This run uses the IHP SG13G2 PDK with a modified .lib file. The gates' delay, capacitance and power values were changed, so the results differ from those of the original IHP SG13G2. The other PDK files (.lef, .gds, wire RC) are unchanged.

`src/rtl/ethernet_tx_scheduler_pkg.sv`:
```
// Shared types and constants for the Ethernet TX scheduler.
// Provides the descriptor payload struct, the scheduler state encoding,
// the default payload length limit and the grant index width.
package ethernet_tx_scheduler_pkg;

    localparam int unsigned MAX_PAYLOAD_BYTES = 1500;
    localparam int unsigned GRANT_W           = 2;

    typedef struct packed {
        logic [5:0][7:0] dest;
        logic [1:0][7:0] length;
        logic            eth2;
    } tx_descriptor_t;

    typedef enum logic [2:0] {
        IDLE,
        CHECK,
        ARM,
        ACTIVE,
        DONE
    } tx_sched_states_t;

endpackage

```
`src/rtl/ethernet_tx_arbiter.sv`:
```
// Combinational queue arbiter for the TX scheduler.
// Ports: valid (per-queue request), ptr (round-robin start index),
// strict_prio (1 = lowest index wins), winner (selected index),
// any_valid (at least one request present).
module ethernet_tx_arbiter #(
    parameter int unsigned N_QUEUES = 2,
    parameter int unsigned GRANT_W  = 2
) (
    input  logic [N_QUEUES-1:0] valid,
    input  logic [GRANT_W-1:0]  ptr,
    input  logic                strict_prio,
    output logic [GRANT_W-1:0]  winner,
    output logic                any_valid
);

    logic [N_QUEUES-1:0] rotated;
    logic                found;

    // Rotating the request vector puts the pointer queue at bit 0,
    // so both modes reduce to a lowest-set-bit search.
    always_comb begin
        rotated = N_QUEUES'({valid, valid} >> ptr);
        winner  = '0;
        found   = 1'b0;
        for (int unsigned i = 0; i < N_QUEUES; i++) begin
            if (strict_prio) begin
                if (!found && valid[i]) begin
                    winner = GRANT_W'(i);
                    found  = 1'b1;
                end
            end else if (!found && rotated[i]) begin
                winner = GRANT_W'((32'(ptr) + i) % N_QUEUES);
                found  = 1'b1;
            end
        end
    end

    assign any_valid = |valid;

endmodule

```
`src/rtl/ethernet_tx_scheduler.sv`:
```
// Front-end scheduler for the single RMII TX engine.
// Inputs: per-queue descriptor/payload streams, engine handshakes
// (read_descriptor, read_data, idle), enable and priority mode.
// Outputs: dibit strobe, latched descriptor fields, muxed payload byte,
// per-queue pops/acks, grant, busy and frame status counters.
module ethernet_tx_scheduler
    import ethernet_tx_scheduler_pkg::*;
#(
    parameter int unsigned N_QUEUES    = 2,
    parameter int unsigned CLK_DIV     = 2,
    parameter int unsigned MAX_PAYLOAD = MAX_PAYLOAD_BYTES
) (
    input  logic                      clk_i,
    input  logic                      rst_n_i,
    input  logic                      enable_i,
    input  logic                      strict_prio_i,
    input  logic [N_QUEUES-1:0]       desc_valid_i,
    input  logic [N_QUEUES-1:0][47:0] desc_dest_i,
    input  logic [N_QUEUES-1:0][15:0] desc_length_i,
    input  logic [N_QUEUES-1:0]       desc_eth2_i,
    output logic [N_QUEUES-1:0]       desc_ack_o,
    input  logic [N_QUEUES-1:0]       data_valid_i,
    input  logic [N_QUEUES-1:0][7:0]  data_i,
    output logic [N_QUEUES-1:0]       data_pop_o,
    output logic                      eng_transmit_o,
    output logic                      eng_ethernet_II_o,
    output logic [47:0]               eng_dest_o,
    output logic [15:0]               eng_length_o,
    output logic                      eng_data_ready_o,
    output logic [7:0]                eng_payload_o,
    input  logic                      eng_read_data_i,
    input  logic                      eng_read_descriptor_i,
    input  logic                      eng_idle_i,
    output logic                      busy_o,
    output logic [GRANT_W-1:0]        grant_o,
    output logic [31:0]               frames_sent_o,
    output logic [15:0]               frames_dropped_o,
    output logic                      underrun_o
);

    localparam int unsigned CNT_W = (CLK_DIV > 1) ? $clog2(CLK_DIV) : 1;

    tx_sched_states_t   state_q, state_d;
    logic [CNT_W-1:0]   strobe_cnt;
    logic [GRANT_W-1:0] grant_q, rr_ptr_q, arb_winner;
    logic               arb_any, eng_idle_q;
    tx_descriptor_t     sel_desc, eng_desc_q;
    logic               sel_data_valid;
    logic [7:0]         sel_data;
    logic               len_bad;
    logic               grant_en, drop_en, latch_en, done_en, underrun_set;
    logic               pop_en, ack_en;

    ethernet_tx_arbiter #(
        .N_QUEUES (N_QUEUES),
        .GRANT_W  (GRANT_W)
    ) u_arbiter (
        .valid       (desc_valid_i),
        .ptr         (rr_ptr_q),
        .strict_prio (strict_prio_i),
        .winner      (arb_winner),
        .any_valid   (arb_any)
    );

    // Dibit strobe: free-running divider that freezes while disabled.
    always_ff @(posedge clk_i or negedge rst_n_i) begin
        if (!rst_n_i) begin
            strobe_cnt <= '0;
        end else if (enable_i) begin
            strobe_cnt <= (strobe_cnt == CNT_W'(CLK_DIV - 1)) ? '0 : strobe_cnt + CNT_W'(1);
        end
    end

    assign eng_transmit_o = enable_i && (strobe_cnt == CNT_W'(CLK_DIV - 1));

    // Granted-queue mux for descriptor and payload inputs.
    always_comb begin
        sel_desc       = '0;
        sel_data_valid = 1'b0;
        sel_data       = '0;
        for (int unsigned i = 0; i < N_QUEUES; i++) begin
            if (grant_q == GRANT_W'(i)) begin
                sel_desc.dest   = desc_dest_i[i];
                sel_desc.length = desc_length_i[i];
                sel_desc.eth2   = desc_eth2_i[i];
                sel_data_valid  = data_valid_i[i];
                sel_data        = data_i[i];
            end
        end
    end

    assign len_bad = (sel_desc.length == '0) || (32'(sel_desc.length) > MAX_PAYLOAD);

    // State register.
    always_ff @(posedge clk_i or negedge rst_n_i) begin
        if (!rst_n_i) begin
            state_q <= IDLE;
        end else begin
            state_q <= state_d;
        end
    end

    // Next-state and engine/queue handshake decode.
    always_comb begin
        state_d          = state_q;
        grant_en         = 1'b0;
        drop_en          = 1'b0;
        latch_en         = 1'b0;
        done_en          = 1'b0;
        underrun_set     = 1'b0;
        pop_en           = 1'b0;
        ack_en           = 1'b0;
        eng_data_ready_o = 1'b0;
        eng_payload_o    = '0;
        data_pop_o       = '0;
        desc_ack_o       = '0;
        unique case (state_q)
            IDLE: begin
                if (enable_i && eng_idle_i && arb_any) begin
                    grant_en = 1'b1;
                    state_d  = CHECK;
                end
            end
            CHECK: begin
                if (len_bad) begin
                    ack_en  = 1'b1;
                    drop_en = 1'b1;
                    state_d = IDLE;
                end else begin
                    latch_en = 1'b1;
                    state_d  = ARM;
                end
            end
            ARM, ACTIVE: begin
                eng_data_ready_o = sel_data_valid;
                eng_payload_o    = sel_data;
                pop_en           = eng_read_data_i && sel_data_valid;
                underrun_set     = eng_read_data_i && !sel_data_valid;
                if (state_q == ARM) begin
                    if (eng_read_descriptor_i) begin
                        state_d = ACTIVE;
                    end
                end else if (eng_idle_i && !eng_idle_q) begin
                    state_d = DONE;
                end
            end
            DONE: begin
                ack_en  = 1'b1;
                done_en = 1'b1;
                state_d = IDLE;
            end
            default: state_d = IDLE;
        endcase
        for (int unsigned i = 0; i < N_QUEUES; i++) begin
            data_pop_o[i] = pop_en && (grant_q == GRANT_W'(i));
            desc_ack_o[i] = ack_en && (grant_q == GRANT_W'(i));
        end
    end

    // Grant, pointer, latched descriptor and status counters.
    always_ff @(posedge clk_i or negedge rst_n_i) begin
        if (!rst_n_i) begin
            grant_q          <= '0;
            rr_ptr_q         <= '0;
            eng_desc_q       <= '0;
            eng_idle_q       <= 1'b0;
            frames_sent_o    <= '0;
            frames_dropped_o <= '0;
            underrun_o       <= 1'b0;
        end else begin
            eng_idle_q <= eng_idle_i;
            if (grant_en) begin
                grant_q <= arb_winner;
            end
            if (latch_en) begin
                eng_desc_q <= sel_desc;
            end
            if (drop_en) begin
                frames_dropped_o <= frames_dropped_o + 16'd1;
            end
            if (done_en) begin
                frames_sent_o <= frames_sent_o + 32'd1;
                rr_ptr_q      <= (grant_q == GRANT_W'(N_QUEUES - 1)) ? '0 : grant_q + GRANT_W'(1);
            end
            if (underrun_set) begin
                underrun_o <= 1'b1;
            end
        end
    end

    assign busy_o            = (state_q != IDLE);
    assign grant_o           = grant_q;
    assign eng_dest_o        = eng_desc_q.dest;
    assign eng_length_o      = eng_desc_q.length;
    assign eng_ethernet_II_o = eng_desc_q.eth2;

endmodule

```
`config.mk`:
```
export PLATFORM = ihp-sg13g2
export DESIGN_NAME = ethernet_tx_scheduler
export DESIGN_NICKNAME = d
export VERILOG_FILES = /design/src/rtl/ethernet_tx_scheduler_pkg.sv /design/src/rtl/ethernet_tx_arbiter.sv /design/src/rtl/ethernet_tx_scheduler.sv
export SDC_FILE = /design/constraint.sdc
export NUM_CORES = 1
export LEC_CHECK = 0
export BUFFER_PORTS_ARGS = -buffer_cell sg13g2_buf_4
export CAP_MARGIN = 5
export CORE_ASPECT_RATIO = 1.5
export CORE_MARGIN = 18
export CORE_UTILIZATION = 25
export CTS_BUF_LIST = sg13g2_buf_8 sg13g2_buf_16
export DETAILED_ROUTE_END_ITERATION = 16
export GPL_TIMING_DRIVEN = 0
export LIB_FILES = /design/modified/sg13g2_stdcell_typ_1p20V_25C.lib
export MAX_ROUTING_LAYER = Metal4
export REMOVE_ABC_BUFFERS = 1
export SYNTH_ARGS = -nofsm -noshare
export SYNTH_HDL_FRONTEND = slang
export SYNTH_SLANG_ARGS = --single-unit
```
`constraint.sdc`:
```
create_clock -name clk_i -period 1.8 [get_ports clk_i]
set_input_delay 0.36 -clock clk_i [delete_from_list [all_inputs] [get_ports clk_i]]
set_output_delay 0.36 -clock clk_i [all_outputs]
set_load 0.02 [all_outputs]
```
`ihp-sg13g2_excerpts/config.mk`:
```
# Excerpt of ihp-sg13g2/config.mk
# A value set with ?= is a default, which the design's own settings replace.
export DONT_USE_CELLS += \
sg13g2_lgcp_1 \
sg13g2_sighold \
sg13g2_slgcp_1 \
sg13g2_dfrbp_2
export IO_PLACER_V ?= Metal2
export IO_PLACER_H ?= Metal3
export CORE_MARGIN ?= 17.5
export PLACE_DENSITY ?= 0.65
export MIN_ROUTING_LAYER    ?= Metal2
export MAX_ROUTING_LAYER    ?= Metal5
```
`ihp-sg13g2_excerpts/tech.lef`:
```
# Excerpt of ihp-sg13g2/lef/sg13g2_tech.lef
LAYER Metal2
  TYPE ROUTING ;
  DIRECTION VERTICAL ;
  PITCH 0.48 ;
  WIDTH 0.20 ;
END Metal2
LAYER Metal3
  TYPE ROUTING ;
  DIRECTION HORIZONTAL ;
  PITCH 0.42 ;
  WIDTH 0.20 ;
END Metal3
LAYER Metal4
  TYPE ROUTING ;
  DIRECTION VERTICAL ;
  PITCH 0.48 ;
  WIDTH 0.20 ;
END Metal4
LAYER Metal5
  TYPE ROUTING ;
  DIRECTION HORIZONTAL ;
  PITCH 0.42 ;
  WIDTH 0.20 ;
END Metal5
# Excerpt of ihp-sg13g2/lef/sg13g2_stdcell.lef
SITE CoreSite
  CLASS CORE ;
  SIZE 0.48 BY 3.78 ;
END CoreSite
```
`ihp-sg13g2_excerpts/setRC.tcl`:
```
# Excerpt of ihp-sg13g2/setRC.tcl
# kohm/um and pF/um, for estimates until the routed wires are extracted.
set_layer_rc -layer Metal2 -resistance 2.53519E-03 -capacitance 1.69121E-04
set_layer_rc -layer Metal3 -resistance 1.54329E-03 -capacitance 1.82832E-04
set_layer_rc -layer Metal4 -resistance 6.31424E-04 -capacitance 1.66454E-04
set_layer_rc -layer Metal5 -resistance 6.84051E-04 -capacitance 8.57431E-05
set_wire_rc -signal -resistance 2.07259E-03 -capacitance 1.73072E-04
set_wire_rc -clock -resistance 2.48603E-03 -capacitance 1.44812E-04
```
`ihp-sg13g2_excerpts/modified/cells.lib`:
```
/* modified .lib (not the original values) */
/* Excerpt of the modified library that the flow read. It holds, for a selection of cell families,
   the type with the most instances after synthesis. Some cells of the worst setup path after
   synthesis are included. Some of that path's arcs have their delay table, with only the index
   points near the path's slews and loads. Where several tables fit an arc's edges, the slowest sets
   its delay; tables that set no delay on this path are left out. The other tables are samples, cut
   to their first index points. Other cells, attributes and tables are omitted. */
/* /design/modified/sg13g2_stdcell_typ_1p20V_25C.lib (modified) */
library (sg13g2_stdcell_typ_1p20V_25C) {
  delay_model : table_lookup;
  capacitive_load_unit (1,pf);
  leakage_power_unit : "1pW";
  time_unit : "1ns";
  voltage_unit : "1V";
  input_threshold_pct_fall : 50;
  input_threshold_pct_rise : 50;
  nom_voltage : 1.2;
  output_threshold_pct_fall : 50;
  output_threshold_pct_rise : 50;
  slew_lower_threshold_pct_fall : 20;
  slew_lower_threshold_pct_rise : 20;
  slew_upper_threshold_pct_fall : 80;
  slew_upper_threshold_pct_rise : 80;
  power_lut_template (POWER_7x7ds1) {
    variable_1 : input_transition_time;
    variable_2 : total_output_net_capacitance;
  }
  lu_table_template (TIMING_DELAY_7x7ds1) {
    variable_1 : input_net_transition;
    variable_2 : total_output_net_capacitance;
  }
  power_lut_template (passive_POWER_7x1ds1) {
    variable_1 : input_transition_time;
  }
  cell (sg13g2_a21oi_1) {
    area : 9.072;
    cell_leakage_power : 111.043;
    pin (Y) {
      direction : "output";
      function : "!((A1*A2)+B1)";
    }
    pin (A1) {
      direction : "input";
      capacitance : 0.00283308;
    }
    pin (A2) {
      direction : "input";
      capacitance : 0.00286652;
    }
    pin (B1) {
      direction : "input";
      capacitance : 0.00270559;
    }
  }
  cell (sg13g2_a221oi_1) {
    area : 14.5152;
    pin (Y) {
      direction : "output";
      function : "!((A1*A2)+(B1*B2)+C1)";
      timing () {
        related_pin : "B2";
        timing_sense : negative_unate;
        timing_type : combinational;
        when : "(A1 * !A2 * B1 * !C1)";
        cell_fall (TIMING_DELAY_7x7ds1) {
          index_1 ("0.0186, 0.0966");
          index_2 ("0.001, 0.0234");
          values ( \
            "0.0473924, 0.137329", \
            "0.0760065, 0.173014" \
          );
        }
      }
    }
    pin (A1) {
      direction : "input";
      capacitance : 0.00278856;
    }
    pin (A2) {
      direction : "input";
      capacitance : 0.00282232;
    }
    pin (B1) {
      direction : "input";
      capacitance : 0.00274906;
    }
    pin (B2) {
      direction : "input";
      capacitance : 0.00283935;
    }
    pin (C1) {
      direction : "input";
      capacitance : 0.00268455;
    }
  }
  cell (sg13g2_and2_1) {
    area : 9.072;
    cell_leakage_power : 82.566;
    pin (X) {
      direction : "output";
      function : "(A*B)";
      timing () {
        related_pin : "A";
        timing_sense : positive_unate;
        timing_type : combinational;
        cell_rise (TIMING_DELAY_7x7ds1) {
          index_1 ("0.0186, 0.0966, 0.174, 0.3294");
          index_2 ("0.001, 0.0234");
          values ( \
            "0.0841978, 0.171554", \
            "0.125079, 0.213671", \
            "0.151906, 0.241548", \
            "0.189822, 0.283168" \
          );
        }
      }
    }
    pin (A) {
      direction : "input";
      capacitance : 0.00279682;
    }
    pin (B) {
      direction : "input";
      capacitance : 0.00278973;
    }
  }
  cell (sg13g2_buf_1) {
    area : 7.2576;
    cell_leakage_power : 56.2617;
    pin (X) {
      direction : "output";
      function : "A";
    }
    pin (A) {
      direction : "input";
      capacitance : 0.00239919;
    }
  }
  cell (sg13g2_buf_2) {
    area : 9.072;
    pin (X) {
      direction : "output";
      function : "A";
      timing () {
        related_pin : "A";
        timing_sense : positive_unate;
        timing_type : combinational;
        cell_fall (TIMING_DELAY_7x7ds1) {
          index_1 ("0.0186, 0.0966, 0.174");
          index_2 ("0.001, 0.0468");
          values ( \
            "0.0628791, 0.126245", \
            "0.100249, 0.164953", \
            "0.124817, 0.191484" \
          );
        }
      }
    }
    pin (A) {
      direction : "input";
      capacitance : 0.00277642;
    }
  }
  cell (sg13g2_dfrbpq_1) {
    area : 48.9888;
    cell_leakage_power : 280.784;
    pin (Q) {
      direction : "output";
      function : "IQ";
      timing () {
        related_pin : "CLK";
        timing_sense : non_unate;
        timing_type : rising_edge;
        cell_rise (TIMING_DELAY_7x7ds1) {
          index_1 ("0.0186, 0.0966, 0.174");
          index_2 ("0.001, 0.0234");
          values ( \
            "0.131302, 0.186107", \
            "0.162862, 0.21815", \
            "0.184424, 0.23961" \
          );
        }
      }
    }
    pin (CLK) {
      direction : "input";
      capacitance : 0.00340671;
      internal_power () {
        rise_power (passive_POWER_7x1ds1) {
          index_1 ("0.0186, 0.0966, 0.174");
          values ( \
            "0.0118201, 0.0114067, 0.011435" \
          );
        }
      }
    }
    pin (D) {
      direction : "input";
      capacitance : 0.00174613;
    }
    pin (RESET_B) {
      direction : "input";
      capacitance : 0.00625659;
    }
    ff (IQ,IQN) {
      clear : "RESET_B'";
      clocked_on : "CLK";
      next_state : "D";
    }
  }
  cell (sg13g2_inv_1) {
    area : 5.4432;
    cell_leakage_power : 39.692;
    pin (Y) {
      direction : "output";
      function : "!(A)";
      timing () {
        related_pin : "A";
        timing_sense : negative_unate;
        timing_type : combinational;
        cell_rise (TIMING_DELAY_7x7ds1) {
          index_1 ("0.0186, 0.0966");
          index_2 ("0.001, 0.0234");
          values ( \
            "0.0211816, 0.0874438", \
            "0.0410284, 0.1312" \
          );
        }
      }
    }
    pin (A) {
      direction : "input";
      capacitance : 0.00312552;
    }
  }
  cell (sg13g2_mux2_1) {
    area : 18.144;
    cell_leakage_power : 224.168;
    pin (X) {
      direction : "output";
      function : "(!S*A0)+(S*A1)";
      timing () {
        related_pin : "A0";
        timing_sense : positive_unate;
        timing_type : combinational;
        cell_rise (TIMING_DELAY_7x7ds1) {
          index_1 ("0.0186, 0.0966, 0.174");
          index_2 ("0.001, 0.0234");
          values ( \
            "0.0909821, 0.172309", \
            "0.13188, 0.213591", \
            "0.159711, 0.24245" \
          );
        }
      }
      internal_power () {
        related_pin : "S";
        rise_power (POWER_7x7ds1) {
          index_1 ("0.0186, 0.0966");
          index_2 ("0.001, 0.0234");
          values ( \
            "0.0147044, 0.0153209", \
            "0.0145564, 0.0151417" \
          );
        }
      }
    }
    pin (A0) {
      direction : "input";
      capacitance : 0.00241908;
    }
    pin (A1) {
      direction : "input";
      capacitance : 0.00250961;
    }
    pin (S) {
      direction : "input";
      capacitance : 0.00439377;
    }
  }
  cell (sg13g2_nand2_1) {
    area : 7.2576;
    cell_leakage_power : 42.2477;
    pin (Y) {
      direction : "output";
      function : "!(A*B)";
      timing () {
        related_pin : "A";
        timing_sense : negative_unate;
        timing_type : combinational;
        cell_rise (TIMING_DELAY_7x7ds1) {
          index_1 ("0.0186, 0.0966");
          index_2 ("0.001, 0.0234, 0.039");
          values ( \
            "0.0199918, 0.0764371, 0.114484", \
            "0.0384609, 0.113971, 0.153376" \
          );
        }
      }
    }
    pin (A) {
      direction : "input";
      capacitance : 0.00337654;
    }
    pin (B) {
      direction : "input";
      capacitance : 0.0034844;
    }
  }
  cell (sg13g2_nor2_1) {
    area : 7.2576;
    cell_leakage_power : 41.4618;
    pin (Y) {
      direction : "output";
      function : "!(A+B)";
    }
    pin (A) {
      direction : "input";
      capacitance : 0.00377044;
    }
    pin (B) {
      direction : "input";
      capacitance : 0.00361963;
    }
  }
  cell (sg13g2_nor4_1) {
    area : 10.8864;
    pin (Y) {
      direction : "output";
      function : "!(A+B+C+D)";
      timing () {
        related_pin : "A";
        timing_sense : negative_unate;
        timing_type : combinational;
        cell_rise (TIMING_DELAY_7x7ds1) {
          index_1 ("0.0186, 0.0966, 0.174");
          index_2 ("0.001, 0.0234, 0.039");
          values ( \
            "0.140203, 0.462948, 0.684824", \
            "0.170805, 0.494494, 0.716931", \
            "0.191195, 0.517858, 0.740735" \
          );
        }
      }
    }
    pin (A) {
      direction : "input";
      capacitance : 0.00370357;
    }
    pin (B) {
      direction : "input";
      capacitance : 0.00372372;
    }
    pin (C) {
      direction : "input";
      capacitance : 0.00368569;
    }
    pin (D) {
      direction : "input";
      capacitance : 0.00351241;
    }
  }
  cell (sg13g2_o21ai_1) {
    area : 9.072;
    cell_leakage_power : 112.71;
    pin (Y) {
      direction : "output";
      function : "!((A1+A2)*B1)";
      timing () {
        related_pin : "A1";
        timing_sense : negative_unate;
        timing_type : combinational;
        cell_rise (TIMING_DELAY_7x7ds1) {
          index_1 ("0.0186, 0.0966, 0.174");
          index_2 ("0.001, 0.0234");
          values ( \
            "0.0802098, 0.268352", \
            "0.114418, 0.307238", \
            "0.136661, 0.340518" \
          );
        }
      }
    }
    pin (A1) {
      direction : "input";
      capacitance : 0.0034727;
    }
    pin (A2) {
      direction : "input";
      capacitance : 0.00344082;
    }
    pin (B1) {
      direction : "input";
      capacitance : 0.00330592;
    }
  }
  cell (sg13g2_or4_1) {
    area : 14.5152;
    cell_leakage_power : 121.627;
    pin (X) {
      direction : "output";
      function : "(A+B+C+D)";
      timing () {
        related_pin : "A";
        timing_sense : positive_unate;
        timing_type : combinational;
        cell_rise (TIMING_DELAY_7x7ds1) {
          index_1 ("0.0186, 0.0966");
          index_2 ("0.001, 0.0234");
          values ( \
            "0.075656, 0.153654", \
            "0.123906, 0.201732" \
          );
        }
      }
    }
    pin (A) {
      direction : "input";
      capacitance : 0.00279488;
    }
    pin (B) {
      direction : "input";
      capacitance : 0.00269692;
    }
    pin (C) {
      direction : "input";
      capacitance : 0.00266154;
    }
    pin (D) {
      direction : "input";
      capacitance : 0.00257287;
    }
  }
  cell (sg13g2_tielo) {
    area : 7.2576;
    cell_leakage_power : 33.5518;
    pin (L_LO) {
      direction : "output";
      function : "0";
    }
  }
  cell (sg13g2_xnor2_1) {
    area : 14.5152;
    cell_leakage_power : 114.913;
    pin (Y) {
      direction : "output";
      function : "!(A^B)";
      timing () {
        related_pin : "A";
        timing_sense : non_unate;
        timing_type : combinational;
        cell_rise (TIMING_DELAY_7x7ds1) {
          index_1 ("0.0186, 0.0966");
          index_2 ("0.001, 0.0234");
          values ( \
            "0.0582038, 0.199464", \
            "0.0876734, 0.233884" \
          );
        }
      }
      internal_power () {
        related_pin : "B";
        rise_power (POWER_7x7ds1) {
          index_1 ("0.0186, 0.0966, 0.174");
          index_2 ("0.001, 0.0234, 0.039");
          values ( \
            "0.0132047, 0.0131499, 0.0128503", \
            "0.012645, 0.0129067, 0.0128431", \
            "0.0126543, 0.0129298, 0.0128386" \
          );
        }
      }
    }
    pin (A) {
      direction : "input";
      capacitance : 0.00505961;
    }
    pin (B) {
      direction : "input";
      capacitance : 0.00457948;
    }
  }
}
```
# results with the modified .lib
Word level (Yosys, flattened, before mapping)
Cells that the tools add are included.
{"block": "word_totals", "register_bits": 123, "latchBits": 0, "ram_bits": 0, "mem_bits_ro": 0, "in_bits": 157, "elab_cells": 89, "n_memories": 0}
{"block": "classes", "n_addsub": 5, "n_mul": 0, "n_div": 0, "order_cmp": 1, "eq_ne": 8, "n_shift": 1, "mux": 34, "bitwise": 0, "reduce_logical": 23}
{"operator": "$mux W65", "n": 2}
{"operator": "$add A32 B1 Y32 const B", "n": 1}
{"operator": "$mux W8", "n": 3}
{"operator": "$mux W1", "n": 17}
{"operator": "$add A16 B1 Y16 const B", "n": 1}
{"operator": "$gt A16 B11 Y1 const B", "n": 1}
{"operator": "$logic_not A16 Y1", "n": 1}
{"operator": "$logic_and A1 B1 Y1", "n": 12}
{"operator": "$mux W2", "n": 6}
{"operator": "$mux W3", "n": 4}
{"operator": "$pmux W3 S3", "n": 1}
{"operator": "$eq A3 B2 Y1 const B", "n": 2}
{"operator": "$ne A3 B3 Y1 const B", "n": 2}
{"operator": "$reduce_or A2 Y1", "n": 2}
{"operator": "$shr A4 B2 Y2", "n": 1}
{"operator": "$eq A3 B1 Y1 const B", "n": 1}
{"operator": "$eq A3 B3 Y1 const B", "n": 1}
{"operator": "$logic_not A1 Y1", "n": 3}
{"operator": "$logic_not A3 Y1", "n": 1}
{"operator": "$reduce_and A3 Y1", "n": 1}
{"operator": "$reduce_bool A3 Y1", "n": 1}
{"operator": "$add A1 B1 Y1 const B", "n": 2}
{"operator": "$add A2 B1 Y2 const B", "n": 1}
{"operator": "$eq A2 B1 Y1 const B", "n": 1}
{"operator": "other kinds (4)", "n": 4}

Depth between registers and ports, before layout
{"block": "logic_depth", "ltp_word": 8, "depth_mapped": 11}

Cells and area by module
A second synthesis with hierarchy kept.
{"block": "unflattened", "cells_unflattened": 640, "hier_area_um2": 11516.0}
{"module": "ethernet_tx_scheduler", "instances": 1, "cells_per_inst": 634, "area_per_inst_um2": 11463.3, "seq_area_each_um2": 6025.6}
{"module": "ethernet_tx_arbiter", "instances": 1, "cells_per_inst": 6, "area_per_inst_um2": 52.6, "seq_area_each_um2": 0.0}

Worst setup path before layout
No wires, ideal clock.
{"block": "synth_path", "path_type": "input to output", "startpoint": "input port desc_length_i[18] in the netlist's numbering", "endpoint": "output port desc_ack_o[0]", "t_arrival_ns": 1.245, "required_ns": 1.440, "path_slack_ns": 0.195, "stages": 7, "cell_sequence": "nor4_1 a22oi_1 nor2_1 a221oi_1 buf_2 o21ai_1 and2_1"}
{"block": "synth_via", "elab_chain_len": 6}
{"element": "start, declared", "line_no": "ethernet_tx_scheduler.sv:19", "source": "input logic [N_QUEUES-1:0][15:0] desc_length_i,"}
{"element": "$mux W65 (*)", "line_no": "ethernet_tx_scheduler.sv:82", "source": "if (grant_q == GRANT_W'(i)) begin"}
{"element": "$gt A16 B11 Y1 or $logic_not A16 Y1 (tied branches)", "line_no": "ethernet_tx_scheduler.sv:92", "source": "assign len_bad = (sel_desc.length == '0) || (32'(sel_desc.length) > MAX_PAYLOAD);"}
{"element": "$logic_or A1 B1 Y1 (*)", "line_no": "ethernet_tx_scheduler.sv:92"}
{"element": "$mux W1 (*)", "line_no": "ethernet_tx_scheduler.sv:125", "source": "if (len_bad) begin"}
{"element": "$pmux W1 S2 (*)", "line_no": "ethernet_tx_scheduler.sv:117", "source": "unique case (state_q)"}
{"element": "$logic_and A1 B1 Y1 (*)", "line_no": "ethernet_tx_scheduler.sv:156", "source": "desc_ack_o[i] = ack_en && (grant_q == GRANT_W'(i));"}
{"element": "end, declared", "line_no": "ethernet_tx_scheduler.sv:21", "source": "output logic [N_QUEUES-1:0] desc_ack_o,"}
Every way passes the cells marked *; elsewhere a longest branch is shown, timed or not.

Final worst setup path
{"block": "layout_path", "startpoint": "register grant_q[0] (netlist: grant_o[0])", "endpoint": "output port desc_ack_o[1]"}
{"block": "layout_via", "elab_chain_len": 8}
{"element": "start, declared", "line_no": "ethernet_tx_scheduler.sv:45", "source": "logic [GRANT_W-1:0] grant_q, rr_ptr_q, arb_winner;"}
{"element": "start signal, assigned", "line_no": "ethernet_tx_scheduler.sv:173", "source": "grant_q <= arb_winner;"}
{"element": "$logic_not A2 Y1", "line_no": "ethernet_tx_scheduler.sv:82"}
{"element": "$mux W65 (2 in a row)", "line_no": "ethernet_tx_scheduler.sv:82"}
{"element": "$gt A16 B11 Y1 or $logic_not A16 Y1 (tied branches)", "line_no": "ethernet_tx_scheduler.sv:92"}
{"element": "$logic_or A1 B1 Y1", "line_no": "ethernet_tx_scheduler.sv:92"}
{"element": "$mux W1", "line_no": "ethernet_tx_scheduler.sv:125"}
{"element": "$pmux W1 S2", "line_no": "ethernet_tx_scheduler.sv:117"}
{"element": "$logic_and A1 B1 Y1 (*)", "line_no": "ethernet_tx_scheduler.sv:156"}
Marked as above.

Cells and area after synthesis, for the excerpt's cell types
{"cell": "dfrbpq_1", "n": 121, "area_um2": 5927.6}
{"cell": "mux2_1", "n": 121, "area_um2": 2195.4}
{"cell": "nand2_1", "n": 37, "area_um2": 268.5}
{"cell": "xnor2_1", "n": 27, "area_um2": 391.9}
{"cell": "nor2_1", "n": 21, "area_um2": 152.4}
{"cell": "buf_1", "n": 18, "area_um2": 130.6}
{"cell": "nor4_1", "n": 13, "area_um2": 141.5}
{"cell": "a21oi_1", "n": 13, "area_um2": 117.9}
{"cell": "inv_1", "n": 13, "area_um2": 70.8}
{"cell": "and2_1", "n": 10, "area_um2": 90.7}
{"cell": "o21ai_1", "n": 7, "area_um2": 63.5}
{"cell": "buf_2", "n": 4, "area_um2": 36.3}
{"cell": "a221oi_1", "n": 1, "area_um2": 14.5}
{"cell": "or4_1", "n": 1, "area_um2": 14.5}
{"cell": "tielo", "n": 1, "area_um2": 7.3}
{"cell": "types not in the excerpt (18)", "n": 102, "area_um2": 1239.2}
{"cell": "total", "n": 510, "area_um2": 10862.7}

Worst setup path after synthesis, arc by arc
No wires, ideal clock.
{"block": "synth_launch", "path_type": "input to output", "port_arrival_ns": 0.3600}
{"cell": "nor4_1", "arc": "A -> Y", "edge_in_out": "fall -> rise", "input_transition_ns": 0.0000, "fanout": 1, "output_load_pF": 0.0030, "arc_delay_ns": 0.1611, "t_out_ns": 0.5211}
{"cell": "a22oi_1", "arc": "A2 -> Y", "edge_in_out": "rise -> fall", "input_transition_ns": 0.1358, "fanout": 1, "output_load_pF": 0.0035, "arc_delay_ns": 0.0961, "t_out_ns": 0.6172}
{"cell": "nor2_1", "arc": "B -> Y", "edge_in_out": "fall -> rise", "input_transition_ns": 0.0663, "fanout": 1, "output_load_pF": 0.0029, "arc_delay_ns": 0.0742, "t_out_ns": 0.6914}
{"cell": "a221oi_1", "arc": "B2 -> Y", "edge_in_out": "rise -> fall", "input_transition_ns": 0.0630, "fanout": 1, "output_load_pF": 0.0027, "arc_delay_ns": 0.0709, "t_out_ns": 0.7623}
{"cell": "buf_2", "arc": "A -> X", "edge_in_out": "fall -> fall", "input_transition_ns": 0.0694, "fanout": 10, "output_load_pF": 0.0351, "arc_delay_ns": 0.1350, "t_out_ns": 0.8974}
{"cell": "o21ai_1", "arc": "A1 -> Y", "edge_in_out": "fall -> rise", "input_transition_ns": 0.0678, "fanout": 2, "output_load_pF": 0.0056, "arc_delay_ns": 0.1410, "t_out_ns": 1.0384}
{"cell": "and2_1", "arc": "A -> X", "edge_in_out": "rise -> rise", "input_transition_ns": 0.1136, "fanout": 1, "output_load_pF": 0.0200, "arc_delay_ns": 0.2063, "t_out_ns": 1.2447}
{"block": "synth_path_end", "t_arrival_ns": 1.2447, "required_ns": 1.4400, "path_slack_ns": 0.1953}

# results with the modified .lib
==> results_dict.tcl <==
set metrics [dict create \
    path_clk_slew_ns 0.03 \
    worstSetupPathType "flip-flop to primary output" \
    via_per_inst 5.595 \
    finalInstanceArea_um2 18000 \
    fp.dieH_um 291.3 \
    cts_max_level 5 \
    maxCapViolCount 0 \
    switching_share_pct 16.70 \
    syn_to_final_growth_pct 65.73 \
    routedWlPerCell_um 35.47 \
    finClkSkew_ns 0.008118 \
    drive_gt1_share_pct 44.88 \
    fin_ws_ns -0.4997 \
    synth_cell_types 33 \
    tightestPinTransition_ns 0.3141 \
    grt_overflow_total 0 \
    grt_pass1_wl_um 46480 \
    leakagePower_nw 1006 \
    io_buffer_count 286 \
    cts_tree "done" \
    die_w_um 206.2 \
    drt_iter0_drc 216 \
    p_sw_mw 2.121 \
    core.rowCount 67 \
    slew_violations 0 \
    core-area_um2 43030 \
    run_status "complete, but fails checks" \
    ir_worst_vdd_mv 14.52 \
    cts_sinks 121 \
    metal4WireLength_um 788 \
    fmax_mhz 434.8 \
    instances_no_fill 927 \
    fin_crit_sh_pct 127.8 \
    ant_nets 0 \
    p_comb_share_pct 19.5 \
    cts_max_path_buffers 3 \
    final-setup-viol-count 72 \
    pwr-share-seq_pct 35.9 \
    clkLatencyLatePin_ns 0.40 \
    final.setup.tns_ns -25.66 \
    crit_fanout 8 \
    hp-class "primary input to flip-flop" \
    place_congestion 0.6667 \
    drc 0 \
    dpl.hpwl_um 25720 \
    num_antenna_cells 0 \
    violations "fanout limit, setup timing" \
    via_count 5187 \
    yosysSeqAreaShare_pct 54.57 \
    grt_util_all_layers_pct 9.958 \
    utilization_pct 41.83 \
    yosysWarnings 1 \
    dp_cells 826 \
    syn_inst 510 \
    slew-limit-headroom_pct 87.47 \
    hold_viol 0 \
    cts_root_buffer "buf_8" \
    setup.worst_path.start_class "flip-flop" \
    dr_wl_metal3_um 12630 \
    cp_data_required_time_ns 1.44 \
    internal_power_mw 10.58 \
    cts_hold_buf 0 \
    grt_pass1_vias 5627 \
    grt_max_degree 17 \
    place_ws_ns -1.769 \
    rsz0062_at_grt "yes" \
    taps 0 \
    design.die.area_um2 60070 \
    period_needed_ns 2.300 \
    pwr-share-clk_pct 44.6 \
    metal2_length_um 19470 \
    start_util_pct 25.24 \
    final_nets 1079 \
    avgSynthCellArea_um2 21.30 \
    finalWirelength_um 32880 \
    cp.arrival_ns 1.94 \
    drt_pass1_iterations 4 \
    ioPinCount 288 \
    cts-buffers-inserted 49 \
    dpl_cell_area_um2 15110 \
    syn_area_um2 10860 \
    synth_seq_cells 121 \
    antenna_found_initial 0 \
    critPathCaptureType "primary output" \
    powerDensity_nw_per_um2 705.3 \
    drv_fanout 1 \
]
final timing paths:
kind,startpoint,end,slack (ns),cells after the start
worst max-delay path,grant_o[0],desc_ack_o[1],-0.50,13
worst min-delay path,eng_idle_i,eng_idle_q,0.06,1
worst max register to register,grant_o[0],eng_length_o[1],-0.49,18
worst min register to register,underrun_o,underrun_o,0.24,1
max in group asynchronous,rst_n_i,frames_sent_o[2],0.56,5
min in group asynchronous,rst_n_i,frames_sent_o[6],0.56,3
Yosys cell counts:
master	count	area, um2
nand2b_1	7	63.50
nand2_1	37	268.5
nor2b_1	4	36.29
a21oi_1	13	117.9
and3_1	4	50.80
and4_1	1	14.52
nand3b_1	3	38.10
nor3_1	13	117.9
o21ai_1	7	63.50
nor2_1	21	152.4
buf_1	18	130.6
nor4_1	13	141.5
buf_2	4	36.29
tielo	1	7.258
dfrbpq_1	121	5928
nor3_2	2	32.66
a22oi_1	2	21.70
and2_1	10	90.72
xnor2_1	27	391.9
nand2b_2	1	14.52
nand3_1	21	190.5
or4_1	1	14.52
a21o_1	2	25.40
buf_16	2	90.72
inv_1	13	70.76
mux2_1	121	2195
a221oi_1	1	14.52
nor2_2	1	10.89
or2_1	1	9.072
buf_4	5	72.58
xor2_1	22	319.3
nand4_1	10	108.9
nor4_2	1	21.77
worst max-delay path: stages (launching register included):
cell and delay (ns):
dfrbpq_2 0.19, buf_2 0.10, buf_8 0.08, buf_8 0.09
buf_8 0.09, nor4_2 0.11, nand2b_1 0.07, o21ai_1 0.06
a221oi_1 0.10, buf_2 0.12, buf_8 0.09, o21ai_1 0.15
and2_2 0.20, buf_8 0.09
layer usage:
metal	share of wire, %	GRT usage, %
Metal4	2.4	0.1894
Metal3	38	9.845
Metal2	59	19.87
Metal5	0	-
registers in the layout, indices dropped and copies added (netlist names):
name	flops
grant_o	1
rr_ptr_q	1
underrun_o	1
eng_idle_q	1
eng_length_o	16
frames_sent_o	32
state_q	3
eng_ethernet_II_o	1
eng_dest_o	48
strobe_cnt	1
frames_dropped_o	16
power groups by stage:
stage	Clock (mW)	Combinational, mW	Sequential, mW
floorplan	0	0.780	4.78
detailed placement	0	2.20	4.58
global route	5.88	2.60	4.59
CTS	5.72	2.48	4.56
global placement	0	2.16	4.67
finish	5.67	2.47	4.56
metrics by stage:
stage | hold slack [ns] | power [mW]
6_report | 0.05793 | 12.70
5_1_grt | 0.01013 | 13.07
4_1_cts | 0.03683 | 12.77
3_5_place_dp | 0.2375 | 6.773
3_3_place_gp | 0.2340 | 6.827
2_1_floorplan | 0.2249 | 5.560
logic make-up (layout without fill, tap and decap cells):
family	Yosys count	count (layout)	share of synthesized area (%)
and+or+nand+nor	151	151	12.68
buffers and inverters	42	459	3.691
DFF	121	121	54.57
other	1	1	0.06681
xor gates and xnor gates	49	49	6.548
AOI/OAI and AO/OA	25	25	2.238
muxes	121	121	20.21
final cells by class:
| type | count | area [um2] |
|---|---|---|
| clock buffer | 49 | 1504 |
| clock inverter | 7 | 38.10 |
| timing repair buffer | 390 | 5685 |
| multi-input combinational | 346 | 4739 |
| inverter | 13 | 99.79 |
| tie | 1 | 7.258 |
| sequential | 121 | 5929 |
| fill | 2576 | 25030 |
layout by cell type (no fill, tap or decap), types with 18 or more instances in the layout:
cell and instances:
buf_2 18, nor2_1 19, buf_8 47, nand3_1 21, mux2_1 121, xor2_1 22, xnor2_1 27, buf_4 289
buf_1 56, inv_1 19, buf_16 29, dfrbpq_1 120, nand2_1 36
timing repair:
item,in CTS,in global routing
pin swaps,24,18
setup endpoints to repair,104,93
setup buffers,48,7
gates resized for setup,120,21
cloned,0,0
No activity file was read; power rests on OpenSTA's default activity.
